$ cat src/rtl/spi_mem_pkg.sv
// Shared constants for the SPI burst memory: FSM state encoding and burst counter sizing.
package spi_mem_pkg;

    localparam int STATE_W = 3;

    localparam logic [STATE_W-1:0] ST_IDLE      = 3'd0;
    localparam logic [STATE_W-1:0] ST_ADDR      = 3'd1;
    localparam logic [STATE_W-1:0] ST_DECODE    = 3'd2;
    localparam logic [STATE_W-1:0] ST_RD_FETCH  = 3'd3;
    localparam logic [STATE_W-1:0] ST_RD_SHIFT  = 3'd4;
    localparam logic [STATE_W-1:0] ST_WR_SHIFT  = 3'd5;
    localparam logic [STATE_W-1:0] ST_WR_COMMIT = 3'd6;

    typedef enum logic [STATE_W-1:0] {
        S_IDLE      = ST_IDLE,
        S_ADDR      = ST_ADDR,
        S_DECODE    = ST_DECODE,
        S_RD_FETCH  = ST_RD_FETCH,
        S_RD_SHIFT  = ST_RD_SHIFT,
        S_WR_SHIFT  = ST_WR_SHIFT,
        S_WR_COMMIT = ST_WR_COMMIT
    } state_t;

    localparam int             BURST_W   = 8;
    localparam logic [BURST_W-1:0] BURST_MAX = 8'd255;

    function automatic int max_int(input int a, input int b);
        return (a > b) ? a : b;
    endfunction

endpackage

$ cat src/rtl/inputconditioner.sv
// Pin conditioner: 2-flop synchroniser, DEBOUNCE-cycle stability filter, 1-clk edge pulses.
module inputconditioner #(
    parameter int   DEBOUNCE  = 3,
    parameter logic RESET_VAL = 1'b0
) (
    input  logic clk,
    input  logic reset,
    input  logic pin,
    output logic level,
    output logic pos,
    output logic neg
);
    localparam int            CW   = (DEBOUNCE > 1) ? $clog2(DEBOUNCE) : 1;
    localparam logic [CW-1:0] LOAD = CW'(DEBOUNCE - 1);

    logic          sync1, sync2;
    logic [CW-1:0] cnt;

    always_ff @(posedge clk) begin
        if (reset) begin
            sync1 <= RESET_VAL;
            sync2 <= RESET_VAL;
            level <= RESET_VAL;
            cnt   <= LOAD;
            pos   <= 1'b0;
            neg   <= 1'b0;
        end else begin
            sync1 <= pin;
            sync2 <= sync1;
            pos   <= 1'b0;
            neg   <= 1'b0;
            // down-counter runs only while the synced pin disagrees with the accepted level
            if (sync2 == level) begin
                cnt <= LOAD;
            end else if (cnt == '0) begin
                level <= sync2;
                pos   <= sync2;
                neg   <= ~sync2;
                cnt   <= LOAD;
            end else begin
                cnt <= cnt - CW'(1);
            end
        end
    end

endmodule

$ cat src/rtl/spi_frame_shifter.sv
// Width-N shift register with parallel load and a down-counting frame bit counter.
module spi_frame_shifter #(
    parameter int N     = 8,
    parameter int CNT_W = $clog2(N + 1)
) (
    input  logic             clk,
    input  logic             reset,
    input  logic             start,
    input  logic [CNT_W-1:0] frame_len,
    input  logic             load,
    input  logic [N-1:0]     load_val,
    input  logic             shift_en,
    input  logic             ser_in,
    input  logic             count_en,
    output logic [N-1:0]     word,
    output logic             done
);
    logic [CNT_W-1:0] cnt;

    // done fires on the counting edge that consumes the last bit of the frame
    assign done = count_en && (cnt == CNT_W'(1));

    always_ff @(posedge clk) begin
        if (reset) begin
            word <= '0;
            cnt  <= '0;
        end else begin
            if (load)
                word <= load_val;
            else if (shift_en)
                word <= {word[N-2:0], ser_in};

            if (start)
                cnt <= frame_len;
            else if (count_en && cnt != '0)
                cnt <= cnt - CNT_W'(1);
        end
    end

endmodule

$ cat src/rtl/spi_mem_burst.sv
// SPI-slave register memory with auto-incrementing bursts while CS is held low.
// Optional stuck-at-1 write fault on bit 0 when FAULT_INJECT_EN is defined.
//
// state      | meaning
// IDLE       | waiting for CS to fall
// ADDR       | shifting address + R/W bit
// DECODE     | latch address, choose read or write
// RD_FETCH   | 2 clk: memory read, then load shifter
// RD_SHIFT   | drive MISO on sclk negedges
// WR_SHIFT   | collect MOSI data word
// WR_COMMIT  | store word, advance address
module spi_mem_burst
    import spi_mem_pkg::*;
#(
    parameter int ADDR_W   = 7,
    parameter int DATA_W   = 8,
    parameter int DEBOUNCE = 3
) (
    input  logic               clk,
    input  logic               reset,
    input  logic               sclk_pin,
    input  logic               cs_pin,
    input  logic               mosi_pin,
`ifdef FAULT_INJECT_EN
    input  logic               faultinjector_pin,
`endif
    output logic               miso_pin,
    output logic               miso_oe,
    output logic               busy,
    output logic [STATE_W-1:0] state,
    output logic [BURST_W-1:0] burst_cnt
`ifdef FAULT_INJECT_EN
    , output logic             fault_seen
`endif
);
    localparam int SH_W  = max_int(ADDR_W + 1, DATA_W);
    localparam int CNT_W = $clog2(SH_W + 1);

    logic sclk_lvl, sclk_pos, sclk_neg;
    logic cs_lvl, cs_pos, cs_neg;
    logic mosi_lvl, mosi_pos, mosi_neg;

    inputconditioner #(.DEBOUNCE(DEBOUNCE), .RESET_VAL(1'b0)) u_sclk (
        .clk(clk), .reset(reset), .pin(sclk_pin), .level(sclk_lvl), .pos(sclk_pos), .neg(sclk_neg));
    inputconditioner #(.DEBOUNCE(DEBOUNCE), .RESET_VAL(1'b1)) u_cs (
        .clk(clk), .reset(reset), .pin(cs_pin), .level(cs_lvl), .pos(cs_pos), .neg(cs_neg));
    inputconditioner #(.DEBOUNCE(DEBOUNCE), .RESET_VAL(1'b0)) u_mosi (
        .clk(clk), .reset(reset), .pin(mosi_pin), .level(mosi_lvl), .pos(mosi_pos), .neg(mosi_neg));

    state_t              st;
    logic [ADDR_W-1:0]   addr_q;
    logic                fetch_ph;
    logic [DATA_W-1:0]   rd_data;
    logic [DATA_W-1:0]   wr_word;
    logic                mem_we;
    logic [DATA_W-1:0]   mem [0:(1 << ADDR_W) - 1];

    logic                sh_start, sh_load, sh_shift, sh_count, sh_done;
    logic [CNT_W-1:0]    sh_len;
    logic [SH_W-1:0]     sh_word;

`ifdef FAULT_INJECT_EN
    logic fault_lvl, fault_pos, fault_neg;
    inputconditioner #(.DEBOUNCE(DEBOUNCE), .RESET_VAL(1'b0)) u_fault (
        .clk(clk), .reset(reset), .pin(faultinjector_pin), .level(fault_lvl), .pos(fault_pos), .neg(fault_neg));
    assign wr_word = {sh_word[DATA_W-1:1], sh_word[0] | fault_lvl};
    logic unused_edges;
    assign unused_edges = ^{sclk_lvl, cs_pos, mosi_pos, mosi_neg, fault_pos, fault_neg};
`else
    assign wr_word = sh_word[DATA_W-1:0];
    logic unused_edges;
    assign unused_edges = ^{sclk_lvl, cs_pos, mosi_pos, mosi_neg};
`endif

    assign state = st;
    assign busy  = (st != S_IDLE);

    always_comb begin
        sh_start = 1'b0;
        sh_len   = CNT_W'(DATA_W);
        sh_load  = 1'b0;
        sh_shift = 1'b0;
        sh_count = 1'b0;
        case (st)
            S_IDLE: begin
                sh_start = cs_neg;
                sh_len   = CNT_W'(ADDR_W + 1);
            end
            S_DECODE, S_WR_COMMIT: sh_start = 1'b1;
            S_RD_FETCH: begin
                sh_start = 1'b1;
                sh_load  = fetch_ph;
            end
            S_ADDR, S_WR_SHIFT: begin
                sh_shift = sclk_pos && !cs_lvl;
                sh_count = sclk_pos && !cs_lvl;
            end
            // read data leaves on negedges, but the frame is still counted on posedges
            S_RD_SHIFT: begin
                sh_shift = sclk_neg && !cs_lvl;
                sh_count = sclk_pos && !cs_lvl;
            end
            default: ;
        endcase
    end

    spi_frame_shifter #(.N(SH_W), .CNT_W(CNT_W)) u_shifter (
        .clk      (clk),
        .reset    (reset),
        .start    (sh_start),
        .frame_len(sh_len),
        .load     (sh_load),
        .load_val (SH_W'(rd_data)),
        .shift_en (sh_shift),
        .ser_in   (mosi_lvl),
        .count_en (sh_count),
        .word     (sh_word),
        .done     (sh_done)
    );

    assign mem_we = (st == S_WR_COMMIT) && !cs_lvl && !reset;

    // memory has no reset so its contents survive both reset and aborted bursts
    always_ff @(posedge clk) begin
        rd_data <= mem[addr_q];
        if (mem_we)
            mem[addr_q] <= wr_word;
    end

    always_ff @(posedge clk) begin
        if (reset) begin
            st        <= S_IDLE;
            addr_q    <= '0;
            fetch_ph  <= 1'b0;
            burst_cnt <= '0;
            miso_pin  <= 1'b0;
            miso_oe   <= 1'b0;
`ifdef FAULT_INJECT_EN
            fault_seen <= 1'b0;
`endif
        end else if (st != S_IDLE && cs_lvl) begin
            st        <= S_IDLE;
            fetch_ph  <= 1'b0;
            burst_cnt <= '0;
            miso_pin  <= 1'b0;
            miso_oe   <= 1'b0;
        end else begin
            case (st)
                S_IDLE: begin
                    burst_cnt <= '0;
                    if (cs_neg)
                        st <= S_ADDR;
                end
                S_ADDR: if (sh_done) st <= S_DECODE;
                S_DECODE: begin
                    addr_q <= sh_word[ADDR_W:1];
                    if (sh_word[0]) begin
                        st      <= S_RD_FETCH;
                        miso_oe <= 1'b1;
                    end else begin
                        st <= S_WR_SHIFT;
                    end
                end
                S_RD_FETCH: begin
                    fetch_ph <= ~fetch_ph;
                    if (fetch_ph)
                        st <= S_RD_SHIFT;
                end
                S_RD_SHIFT: begin
                    if (sclk_neg)
                        miso_pin <= sh_word[DATA_W-1];
                    if (sh_done) begin
                        addr_q <= addr_q + ADDR_W'(1);
                        if (burst_cnt != BURST_MAX)
                            burst_cnt <= burst_cnt + BURST_W'(1);
                        st <= S_RD_FETCH;
                    end
                end
                S_WR_SHIFT: if (sh_done) st <= S_WR_COMMIT;
                S_WR_COMMIT: begin
                    addr_q <= addr_q + ADDR_W'(1);
                    if (burst_cnt != BURST_MAX)
                        burst_cnt <= burst_cnt + BURST_W'(1);
`ifdef FAULT_INJECT_EN
                    if (fault_lvl && !sh_word[0])
                        fault_seen <= 1'b1;
`endif
                    st <= S_WR_SHIFT;
                end
                default: st <= S_IDLE;
            endcase
        end
    end

endmodule
$ cat config.mk
export PLATFORM = ihp-sg13g2
export DESIGN_NAME = spi_mem_burst
export DESIGN_NICKNAME = d
export VERILOG_FILES = /design/src/rtl/spi_mem_pkg.sv /design/src/rtl/inputconditioner.sv /design/src/rtl/spi_frame_shifter.sv /design/src/rtl/spi_mem_burst.sv
export SDC_FILE = /design/constraint.sdc
export NUM_CORES = 1
export LEC_CHECK = 0
export BUFFER_PORTS_ARGS = -buffer_cell sg13g2_buf_1
export CELL_PAD_IN_SITES_DETAIL_PLACEMENT = 0
export CELL_PAD_IN_SITES_GLOBAL_PLACEMENT = 2
export CORE_MARGIN = 35
export CORE_UTILIZATION = 30
export DETAILED_ROUTE_END_ITERATION = 8
export PLACE_DENSITY_LB_ADDON = 0.1
export SLEW_MARGIN = 40
export SYNTH_ARGS = -nofsm -noshare
export SYNTH_HDL_FRONTEND = slang
export SYNTH_SLANG_ARGS = --single-unit
$ cat constraint.sdc
create_clock -name clk -period 1.6 [get_ports clk]
set_clock_uncertainty 0.15 [all_clocks]
set_input_delay 0.32 -clock clk [delete_from_list [all_inputs] [get_ports clk]]
set_output_delay 0.32 -clock clk [all_outputs]
set_load 0.1 [all_outputs]
== Yosys cells after proc, flatten, opt, wreduce, memory -nomap -nowiden ==
Memories as Yosys holds them, arrays and structs flattened. A register that Yosys moved wholly into a read port is not among the register bits.
Index checks and enable logic that the tools add are counted.

* Muxes and demuxes: 22
* Reduce and logical (&&, ||, !) cells: 37
* Add/subtract/negate cells: 6
* Equality and inequality tests: 16
* Bitwise operators: 9

{| class="wikitable"
|+ Operators with widths
! kind !! number
|-
| two-way mux 8 bit || 4
|-
| case mux 8 bit (3 select lines) || 1
|-
| case mux 3 bit (7 select lines) || 1
|-
| case mux 7 bit (3 select lines) || 1
|-
| OR reduction 3 bit || 7
|-
| two-way mux 3 bit || 6
|-
| AND reduction 2 bit || 6
|-
| equality test 3 bit (second input constant) || 3
|-
| NOT 1 bit || 9
|-
| nonzero test 3 bit || 3
|-
| adder 8 x 1 -> 8 bit (second input constant) || 1
|-
| two-way mux 4 bit || 2
|-
| != test 2 bit (second input constant) || 4
|-
| != test 8 bit (second input constant) || 1
|-
| adder 7 x 1 -> 7 bit (second input constant) || 1
|-
| logical AND 1 bit || 7
|-
| two-way mux 7 bit || 1
|-
| equality test 3 x 2 -> 1 bit (second input constant) || 2
|-
| logical NOT 2 bit || 3
|-
| OR reduction 2 bit || 3
|-
| subtractor 2 x 1 -> 2 bit (second input constant) || 3
|-
| AND reduction 5 bit || 1
|-
| equality test 4 x 1 -> 1 bit (second input constant) || 1
|-
| two-way mux 1 bit || 4
|-
| other kinds (10) || 15
|}

* Memories: 1
* Logic and storage cells: 115
* Register bits after elaboration: 51
* Output and inout port bits: 14
* Memory bits (writable): 1024
* Input bits: 5

{| class="wikitable"
|+ Memory list
! memory !! words !! width !! read ports !! clocked after memory_dff !! wr ports !! line !! source
|-
| mem || 128 || 8 || 1 || 1 || 1 || spi_mem_burst.sv:56 || <nowiki>logic [DATA_W-1:0] mem [0:(1 << ADDR_W) - 1];</nowiki>
|}

== Longest topological paths before layout ==
Gate-level depths: netlist (run 1).

* Depth after elaboration: 6
* Mapped depth: 12
* Depth with buffers taken out: 7

== Cells and area by module ==
Synthesis (run 1) repeated with hierarchy kept, for this count alone.

* Cells, all modules: 3913
* Area, all modules: 95885.7 µm²

{| class="wikitable"
|+ By module, submodules not included
! module !! cells each !! sequential area each (µm²) !! times used !! area an instance (µm²)
|-
| spi_mem_burst || 3774 || 51585.2 || 1 || 93175.0
|-
| spi_frame_shifter || 71 || 587.9 || 1 || 1201.1
|-
| inputconditioner at u_mosi ... || 23 || 342.9 || 2 || 504.4
|-
| inputconditioner at u_cs || 22 || 342.9 || 1 || 500.8
|}

== Worst setup path before layout (run 1) ==
Ideal clock, no wire load.

* Path kind: register to register
* Start: reg st[2], in the netlist state[2]
* End: reg burst_cnt[5]
* Buffers on the path: 4
* Setup slack: -0.486 ns
* Cell stages (with the launch flop): 9
* Arrival time: 1.798 ns
* Library setup time: 0.138 ns
* Clock period less this slack: 2.086 ns
* Data required time: 1.312 ns
* Path through: dfrbpq_1 buf_8 or2_2 buf_8 nand2b_1 a21o_1 buf_1 buf_2 a221oi_1

* Elaborated cells on any way between the ends: 15
* Classes of those cells: eq/ne: 5; mux: 2; reduce/logical: 8

{| class="wikitable"
|+ RTL lines
! element !! line !! source
|-
| start: declaration || spi_mem_burst.sv:50 || <nowiki>state_t st;</nowiki>
|-
| start signal: assignment || spi_mem_burst.sv:132 || <nowiki>st <= S_IDLE;</nowiki>
|-
| start signal: assignment || spi_mem_burst.sv:142 || <nowiki>st <= S_IDLE;</nowiki>
|-
| start signal: assignment || spi_mem_burst.sv:152 || <nowiki>st <= S_ADDR;</nowiki>
|-
| nonzero test 3 bit || - ||
|-
| via busy || spi_mem_burst.sv:29 || <nowiki>output logic busy,</nowiki>
|-
| logical AND 1 bit || spi_mem_burst.sv:141 || <nowiki>end else if (st != S_IDLE && cs_lvl) begin</nowiki>
|-
| OR reduction 2 bit (no source line) || - ||
|-
| end signal: assignment || spi_mem_burst.sv:175 || <nowiki>burst_cnt <= burst_cnt + BURST_W'(1);</nowiki>
|-
| end signal: assignment || spi_mem_burst.sv:183 || <nowiki>burst_cnt <= burst_cnt + BURST_W'(1);</nowiki>
|-
| end: declaration || spi_mem_burst.sv:31 || <nowiki>output logic [BURST_W-1:0] burst_cnt</nowiki>
|}

The timed path passes the listed nets, and every way through them passes these cells.
A chain may end at the register's enable or synchronous reset.

==> metrics, run 1 <==
DRT Pass-1 Iters=5; first-pass GRT wire length=360 mm; Yosys cell types=42; register area share after synthesis=55.4%; Clock Latency Late Sink=0.45 ns; Initial Utilization=30.3%; worst hold path class=flop to flop; DRC violations left=0; critical path startpoint=addr_q[1]; Syn Area/Cell=23.9 um^2; CTS H-tree depth=5; Core Util, Final=39.1%; failing checks=max-fanout violations, negative setup slack; max-fanout violation count=1; Top FF cell, synth=dfrbpq_1; chip height=635 um; crit start category=flop; max-slew violations=0; grt total ovfl=0; DR vias/cell=5.86; critical path peak fanout=8; fmax=0.470 GHz; Max-Cap Viols=0; FF-to-FF End=rd_data[5]; Peak VDD IR=8.80 mV; wire length on Metal2=133 mm; row count=148; Final Hold Fails=0; Routed WL per cell=43.5 um; die area=0.404 mm^2; antenna viol nets, final=0; Power Internal=54.5 mW; worst hold endpoint=u_sclk.sync2; CP arrival=2.31 ns; Area Overhead vs Synth=28.9%; die width=635 um; Worst-Margin Slew=0.449 ns; RSZ-0062 raised after global routing=true; CORE AREA=0.316 mm^2; vias in the first global route=38600; yosys warns=1; post-DP HPWL=200 mm; Mapped Cells=4018; final WL=262 mm; all-layer global routing usage=8.22%; Psw=9.69 mW; Yosys top cell by area=dfrbpq_1; Yosys top cell area share=55.4%; fin crit share=133%; Pleak=13000 nW; crit path kind=flop to flop; final worst slack=-0.528 ns; Critical Path End Type=flop; # IOs=19; Hold WS=0.107 ns; R2R depth=11; CTS Sinks=1083; Metal3 WL=126 mm; crit path time final=2.13 ns; Tap Cells=0; Yosys reg bits=1083; antenna violations before repair=1; Finish-stage setup viols=1014; mapped cell area=0.0958 mm^2; RR Startpoint=addr_q[1]; status=finished with violations; fraction of layout cells with a size suffix above 1=19.0%; WP data required=1.78 ns; vias=35300; Num CTS Buffers=185; n_diodes=0; Sw Share=15.1%; flop2flop setup slack=-0.53 ns; Final nets=6011; hold path start=u_sclk.sync1; drt initial violations=1515; Root Driver=buf_16; Comb power frac=1.0%; total power=64.2 mW; dominant cells by area after synthesis=dfrbpq_1 55%, mux2_1 21%, buf_8 3.6%; DR WL Metal4=2.43 mm; WHS Path Cells=1; Clock Pin Slew Worst Setup and Hold Paths=0.03 ns; IO buf count=18; largest net degree at the start of global routing=17; routability cong.=0.484; CTS tree=done; max_slew headroom=82.1%; clock network fraction of design power=41.8%; PD cells=520 mW/mm^2; part of the power in registers=57.2%; Clock Tree Buf Depth=4
-- kinds of logic after synthesis --
kind of cell / synth area share (%)
and+or+nand+nor: 5.39
AOI/OAI and AO/OA: 7.25
DFF: 55.4
other: 0.00757
xor gates and xnor gates: 0.0909
buffers and inverters: 8.07
muxes: 23.8
-- registers in the layout, summed over array words and instances, names as in the netlist, 3 cells and up --
| register | count |
|---|---|
| rd_data | 8 |
| u_shifter.cnt | 4 |
| burst_cnt | 8 |
| addr_q | 7 |
| mem | 1024 |
| state | 3 |
| u_shifter.word | 8 |
-- power groups by stage --
| stage | combinational (mW) | clock [mW] | sequential [mW] |
|---|---|---|---|
| after global routing | 0.733 | 28.2 | 36.7 |
| after global placement | 0.514 | 0 | 37.0 |
| after CTS | 0.564 | 27.1 | 36.7 |
| final | 0.639 | 26.9 | 36.7 |
| after detailed placement | 0.516 | 0 | 37.0 |
| after floorplan | 0.457 | 0 | 37.0 |
-- Yosys cell counts, types with 7 or more instances --
cell type,n
nand2_1,196
buf_4,126
nand3_1,24
nor2_1,99
a22oi_1,198
nor2b_1,22
inv_1,22
a21o_1,17
mux4_1,81
and2_1,44
nor3_1,18
a221oi_1,109
mux2_1,1089
nand4_1,17
o21ai_1,232
dfrbpq_1,1083
buf_2,55
buf_16,16
a21oi_1,94
or2_1,15
buf_8,148
buf_1,140
nand2_2,80
and3_1,7
nand2b_1,38
-- critical path, stage by stage (launching register included) --
cell      delay (ns)
dfrbpq_2        0.20
buf_8           0.08
buf_16          0.07
buf_8           0.08
buf_8           0.09
buf_2           0.10
mux4_1          0.22
mux2_1          0.22
a22oi_1         0.18
nand4_1         0.29
buf_4           0.15
or4_1           0.18
-- layer usage --
layer | global-route usage, % | share of wire (%)
Metal5 | 0 | 0
Metal3 | 14.6 | 48
Metal4 | 0.0522 | 0.93
Metal2 | 18.5 | 51
-- worst max-delay path by stage --
stage	cells after the start	slack, ns	end
2_1_floorplan	8	-0.29	burst_cnt[5]
3_3_place_gp	11	-0.82	rd_data[4]
3_5_place_dp	11	-0.78	rd_data[4]
4_1_cts	11	-0.58	rd_data[4]
5_1_grt	12	-0.65	rd_data[0]
6_report	11	-0.53	rd_data[5]
-- per-stage QoR --
step           setup WS [ns]  setup TNS (ns)  instance area (um^2)  instances
5_1_grt               -0.653         -251.46                124000       6013
3_3_place_gp          -0.816         -305.03                111000       5722
6_report              -0.528         -140.56                124000       6013
2_1_floorplan         -0.287           -3.52                104000       5100
4_1_cts               -0.578         -163.97                121000       5972
3_5_place_dp          -0.785         -314.67                111000       5722
-- area by class of cell --
type | instances | area (um^2)
clock buffers | 194 | 8800
fillers | 19000 | 193000
inverters | 28 | 178
multi-input cells | 2421 | 35500
flip-flops and latches | 1083 | 53100
tie cells | 1083 | 7860
repair buffers | 1204 | 18200
-- placed cells by master, fill, tap and decap left out, types with 19 or more instances in the layout --
cell type / Yosys / final
a21oi_1: 94 / 91
a221oi_1: 109 / 109
a22oi_1: 198 / 198
and2_1: 44 / 25
and2_2: 0 / 19
buf_1: 140 / 472
buf_16: 16 / 262
buf_2: 55 / 195
buf_4: 126 / 127
buf_8: 148 / 338
dfrbpq_1: 1083 / 1074
inv_1: 22 / 22
mux2_1: 1089 / 1088
mux4_1: 81 / 81
nand2_1: 196 / 122
nand2_2: 80 / 154
nand2b_1: 38 / 34
nand3_1: 24 / 24
nor2_1: 99 / 94
o21ai_1: 232 / 232
tiehi: 1 / 1083
-- timing repair --
| item | in CTS | in global routing |
|---|---|---|
| hold buffers | 4 | 0 |
| endpoints found under the hold margin | 6 | 0 |
| endpoints found under the setup margin | 1053 | 1071 |
| pin swaps | 45 | 52 |
| setup buffers | 53 | 57 |
| resized for setup | 148 | 225 |
(Power assumes the default switching activity.)
==> inputs of run 2 (changes only) <==
--- a/config.mk
+++ b/config.mk
@@ -8,7 +8,7 @@
 export BUFFER_PORTS_ARGS = -buffer_cell sg13g2_buf_1
 export CELL_PAD_IN_SITES_DETAIL_PLACEMENT = 0
 export CELL_PAD_IN_SITES_GLOBAL_PLACEMENT = 2
-export CORE_MARGIN = 35
+export CORE_MARGIN = 24
 export CORE_UTILIZATION = 30
 export DETAILED_ROUTE_END_ITERATION = 8
 export PLACE_DENSITY_LB_ADDON = 0.1
==> run 2 against run 1 <==
The run still ends with max-fanout violations, negative setup slack unresolved. Die area shrank 6.8%. Wire length grew 0.18%. Critical path depth did not move. Design area down 2.1%. Utilization fell by 0.82 points. Via count fell by 0.13%. Largest cell class unchanged.
==> metrics, run 2 (synthesis gave the netlist of run 1 again) <==
status=finished with violations; failing checks=max-fanout violations, negative setup slack; Core Util, Final=38.3% (-0.82 points); grt total ovfl=0 (unchanged); Routed WL per cell=43.9 um (+0.98%); Finish-stage setup viols=1038 (+2.4%); CORE AREA=0.316 mm^2 (unchanged); Final nets=5962 (-0.82%); Clock Latency Late Sink=0.44 ns (about the same); Pleak=13100 nW (+0.55%); CTS H-tree depth=5 (unchanged); chip height=613 um (-3.5%); crit start category=flop; largest net degree at the start of global routing=17 (unchanged); max-slew violations=0 (unchanged); DRT Pass-1 Iters=5 (unchanged); RSZ-0062 raised after global routing=true; Clock Tree Buf Depth=4 (unchanged); die width=613 um (-3.5%); fmax=0.441 GHz (-6.0%); drt initial violations=1456 (-3.9%); final WL=262 mm (+0.18%); Hold WS=0.106 ns (-0.000565 ns); die area=0.376 mm^2 (-6.8%); crit path cell chain=buf_8, buf_8, and2_1, buf_2, buf_8, a221oi_1, a21oi_1, o21ai_1, nand4_1, buf_4, or4_1; fin crit share=142% (+8.6 points); CTS Sinks=1083 (unchanged); WHS Path Cells=1 (unchanged); Root Driver=buf_16; Area Overhead vs Synth=26.2%; max_slew headroom=82.7% (+0.58 points); CP arrival=2.43 ns (+0.12 ns); antenna violations before repair=3 (+2); Non-Filler Instances=5965 (-0.80%); worst hold path class=flop to flop; CTS tree=done; flop2flop setup slack=-0.67 ns (-0.14 ns); Tap Cells=0 (unchanged); total power=64.1 mW (-0.11%); vias in the first global route=38600 (+0.13%); DR vias/cell=5.90 (+0.67%); Peak VDD IR=19.1 mV (+120%); all-layer global routing usage=8.84% (+0.62 points); commonest non-fill, non-tap cell in the layout=mux2_1; Initial Utilization=30.3% (unchanged); max-fanout violation count=2 (+1); DRC violations left=0 (unchanged); routability cong.=0.468 (-3.4%); Worst path most repeated cell=buf_8; Critical Path End Type=flop; Worst-Margin Slew=0.434 ns (-0.0145 ns); final worst slack=-0.665 ns (-0.137 ns); Clock Pin Slew Worst Setup and Hold Paths=0.03 ns (about the same); Final Hold Fails=0 (unchanged); row count=148 (unchanged); WP data required=1.76 ns (-0.02 ns); CP max stage delay=0.39 ns (+0.10 ns); commonest non-fill, non-tap cells in the layout=1089 x mux2_1, 1083 x tiehi, 1077 x dfrbpq_1; Max-Cap Viols=0 (unchanged); post-DP HPWL=200 mm (+0.23%); fraction of layout cells with a size suffix above 1=17.1% (-1.9 points); antenna viol nets, final=0 (unchanged); critical path peak fanout=8 (unchanged); crit path time final=2.27 ns (+0.137 ns); multi-input logic area=0.0352 mm^2 (-0.71%); vias=35200 (-0.13%); fillers=19200 (+1.1%); Biggest register=mem; Num CTS Buffers=185 (unchanged); number of flip-flops in the largest register=1024 (unchanged); setup TNS=-186.46 ns (-45.91 ns); R2R depth=11 (unchanged); register area=0.0531 mm^2 (about the same); IO buf count=18 (unchanged); # IOs=19 (unchanged); PD cells=530 mW/mm^2 (+2.0%); slowest stage cell, crit path=nand4_1; first-pass GRT wire length=360 mm (-0.25%); DP Cell Count=5725 (+0.052%); crit path kind=flop to flop
==> run 2: metal layers <==
layer   vias to the layer above  GRT usage, %  wire, um
Metal1                    18300             -         -
Metal2                    16600          19.8    131000
Metal3                      357          15.8    128000
Metal4                        5        0.0553      3070
Metal5                        -             0        51
==> run 2: final timing paths <==
check                     from           end
setup / recovery     addr_q[1]    rd_data[4]
hold / removal    u_sclk.sync1  u_sclk.sync2
setup reg to reg     addr_q[1]    rd_data[4]
hold reg to reg   u_sclk.sync1  u_sclk.sync2
==> run 2: timing repair <==
item                                    4_1_cts  5_1_grt
hold buffers                                  4        0
endpoints found under the setup margin     1054     1061
endpoints found under the hold margin         6        0
pin swaps                                    39       24
setup buffers                                19       24
gates resized for setup                      79       59
==> run 2: report_power, final <==
group          total (mW)  internal (mW)  switching (mW)
clock network        26.8           17.6            9.16
logic               0.616          0.141           0.474
registers            36.7           36.7          0.0114
total                64.1           54.5            9.65
==> run 2: final cells by class <==
cell class                      count  share of cell area (%)
Multi-Input combinational cell   2421                    29.1
Clock buffer                      194                    7.28
Timing Repair Buffer             1155                    13.1
Tie cell                         1083                    6.50
Inverter                           28                   0.153
Sequential cell                  1083                    43.9
Antenna cell                        1                 0.00450
==> run 2: critical path: cells and delay by family, from the launching register on <==
kind | cells | cell delay (ns)
buffers and inverters | 5 | 0.59
flip-flops | 1 | 0.19
AND/OR/NAND/NOR | 3 | 0.69
AO/OA/AOI/OAI | 3 | 0.51
==> run 2: per-stage QoR <==
stage,worst slack [ns],instance area (um^2)
2_1_floorplan,-0.287,104000
3_3_place_gp,-0.828,111000
3_5_place_dp,-0.852,111000
4_1_cts,-0.763,120000
5_1_grt,-0.821,121000
6_report,-0.665,121000
==> inputs of run 3 (changes only) <==
--- a/config.mk
+++ b/config.mk
@@ -8,8 +8,7 @@
 export BUFFER_PORTS_ARGS = -buffer_cell sg13g2_buf_1
 export CELL_PAD_IN_SITES_DETAIL_PLACEMENT = 0
 export CELL_PAD_IN_SITES_GLOBAL_PLACEMENT = 2
-export CORE_MARGIN = 24
-export CORE_UTILIZATION = 30
+export CORE_UTILIZATION = 48
 export DETAILED_ROUTE_END_ITERATION = 8
 export PLACE_DENSITY_LB_ADDON = 0.1
 export SLEW_MARGIN = 40
==> constraint.sdc (replaced) <==
create_clock -name clk -period 2.4 [get_ports clk]
set_clock_uncertainty 0.15 [all_clocks]
set_input_delay 0.48 -clock clk [delete_from_list [all_inputs] [get_ports clk]]
set_output_delay 0.48 -clock clk [all_outputs]
set_load 0.1 [all_outputs]
==> run 3 against run 2 <==
The run ends with max-fanout violations unresolved. Critical path depth did not move. Sequential power fell by 33%. Worst setup slack improved by 0.79 ns. Via count fell by 2.3%. Total power fell by 34%. Register-to-register slack improved by 0.79 ns. Critical path type unchanged. Largest power group unchanged.
==> metrics, run 3 (synthesis gave the netlist of run 1 again) <==
# IOs=19 (unchanged); Initial Utilization=48.5% (+18 points); first-pass GRT wire length=314 mm (-13%); Area Overhead vs Synth=16.6%; Final Hold Fails=0 (unchanged); die width=482 um (-21%); DP Cell Count=5330 (-6.9%); antenna viol nets, final=0 (unchanged); Finish-stage setup viols=0 (-100%); DRC violations left=0 (unchanged); worst hold path class=flop to flop; WP data required=2.54 ns (+0.78 ns); max-fanout violation count=1 (-1); DP Worst Slack=0.0153 ns (+0.867 ns); post-DP HPWL=167 mm (-16%); CP arrival=2.41 ns (-0.02 ns); CTS Sinks=1083 (unchanged); critical path peak fanout=8 (unchanged); DR vias/cell=6.23 (+5.4%); vias in the first global route=36600 (-5.2%); Routed WL per cell=40.3 um (-8.4%); Critical Path End Type=flop; largest net degree at the start of global routing=17 (unchanged); IO buf count=18 (unchanged); chip height=482 um (-21%); fmax=0.440 GHz (-0.25%); Final nets=5525 (-7.3%); RR Startpoint=addr_q[1]; Post-CTS Setup Bufs=0 (-19); drt initial violations=1850 (+27%); final worst slack=0.129 ns (+0.794 ns); Num CTS Buffers=185 (unchanged); crit start category=flop; Biggest register=mem; Tap Cells=0 (unchanged); grt total ovfl=0 (unchanged); row count=117 (-21%); status=finished with violations; fillers=10100 (-47%); flop2flop setup slack=0.13 ns (+0.79 ns); vias=34400 (-2.3%); Peak VDD IR=8.78 mV (-54%); failing checks=max-fanout violations; design area=0.112 mm^2 (-7.6%); fin crit share=94.6% (-47 points); crit path kind=flop to flop; fraction of layout cells with a size suffix above 1=10.4% (-6.7 points); CTS H-tree depth=5 (unchanged); Root Driver=buf_16; PD cells=380 mW/mm^2 (-28%); setup TNS=0 ns (+186.46 ns); placed cell areas=0.103 mm^2 (-7.1%); number of flip-flops in the largest register=1024 (unchanged); crit path time final=2.27 ns (+0.00561 ns); Non-Filler Instances=5527 (-7.3%); routability cong.=0.473 (+1.1%); commonest non-fill, non-tap cell in the layout=mux2_1; max-slew violations=0 (unchanged); die area=0.232 mm^2 (-38%); Clock Pin Slew Worst Setup and Hold Paths=0.03 ns (about the same); antenna violations before repair=0 (-3); RSZ-0062 raised after global routing=false; max_slew headroom=68.9% (-14 points); CTS tree=done; Max-Cap Viols=0 (unchanged); Clock Tree Buf Depth=4 (unchanged); Worst-Margin Slew=0.781 ns (+0.347 ns); Pleak=6100 nW (-53%); CORE AREA=0.197 mm^2 (-38%); worst hold endpoint=u_sclk.sync2; commonest non-fill, non-tap cells in the layout=1089 x mux2_1, 1083 x dfrbpq_1, 1083 x tiehi; n_diodes=0 (-1); final WL=223 mm (-15%); R2R depth=11 (unchanged); FF-to-FF End=rd_data[6]; all-layer global routing usage=12.3% (+3.4 points); DRT Pass-1 Iters=5 (unchanged); WHS Path Cells=1 (unchanged); Clock Latency Late Sink=0.43 ns (about the same); hold path start=u_sclk.sync1
[run 3: area by class of cell]
cell class              count  area, um^2  share of cell area [%]
inverters                  28         174                   0.156
flip-flops and latches   1083       53100                    47.5
repair buffers            718        6770                    6.06
tie cells                1083        7860                    7.04
multi-input cells        2421       35100                    31.4
clock buffers             194        8800                    7.88
[run 3: worst max path at each step]
| stage | start | end | slack [ns] | depth (start not counted) |
|---|---|---|---|---|
| floorplan | state[2] | burst_cnt[5] | 0.31 | 8 |
| global placement | addr_q[0] | rd_data[6] | 0.04 | 9 |
| detailed placement | addr_q[0] | rd_data[6] | 0.02 | 9 |
| CTS | addr_q[0] | rd_data[6] | 0.01 | 9 |
| global route | addr_q[1] | rd_data[2] | 0.009 | 11 |
| finish | addr_q[1] | rd_data[6] | 0.13 | 11 |
[run 3: stage by stage]
step / hold WS [ns] / utilization [%] / power, mW
2_1_floorplan: 0.0964 / - / 25.0
3_3_place_gp: 0.0986 / 52.1 / 25.0
3_5_place_dp: 0.0997 / 52.1 / 25.0
4_1_cts: 0.0974 / 56.6 / 42.4
5_1_grt: 0.109 / 56.6 / 43.2
6_report: 0.102 / 56.6 / 42.4
[run 3: metal layers]
layer   GRT usage (%)  up-vias  share of wire [%]  routed length, um
Metal2           27.9    16400                 49             110000
Metal5              0        -              0.025                 55
Metal4          0.294        6                3.1               6820
Metal3           21.3      675                 48             106000
Metal1              -    17300                  -                  -
[run 3: timing repair]
item,CTS,global route
gates resized for setup,0,5
endpoints found under the setup margin,0,2
endpoints found under the hold margin,3,0
hold buffers,3,0
[run 3: critical path, stage by stage, from the launching register on]
cell and delay [ns]:
dfrbpq_1 0.21, buf_2 0.16, buf_2 0.20, buf_2 0.19
buf_1 0.15, mux2_1 0.19, a22oi_1 0.11, nor2_1 0.06
nor2_1 0.28, nor4_1 0.14, a221oi_1 0.16, nand4_1 0.14
[run 3: report_power, final]
group | switching (mW) | internal (mW) | total (mW)
logic | 0.299 | 0.0403 | 0.340
registers | 0.00969 | 24.5 | 24.5
clock network | 5.83 | 11.8 | 17.6
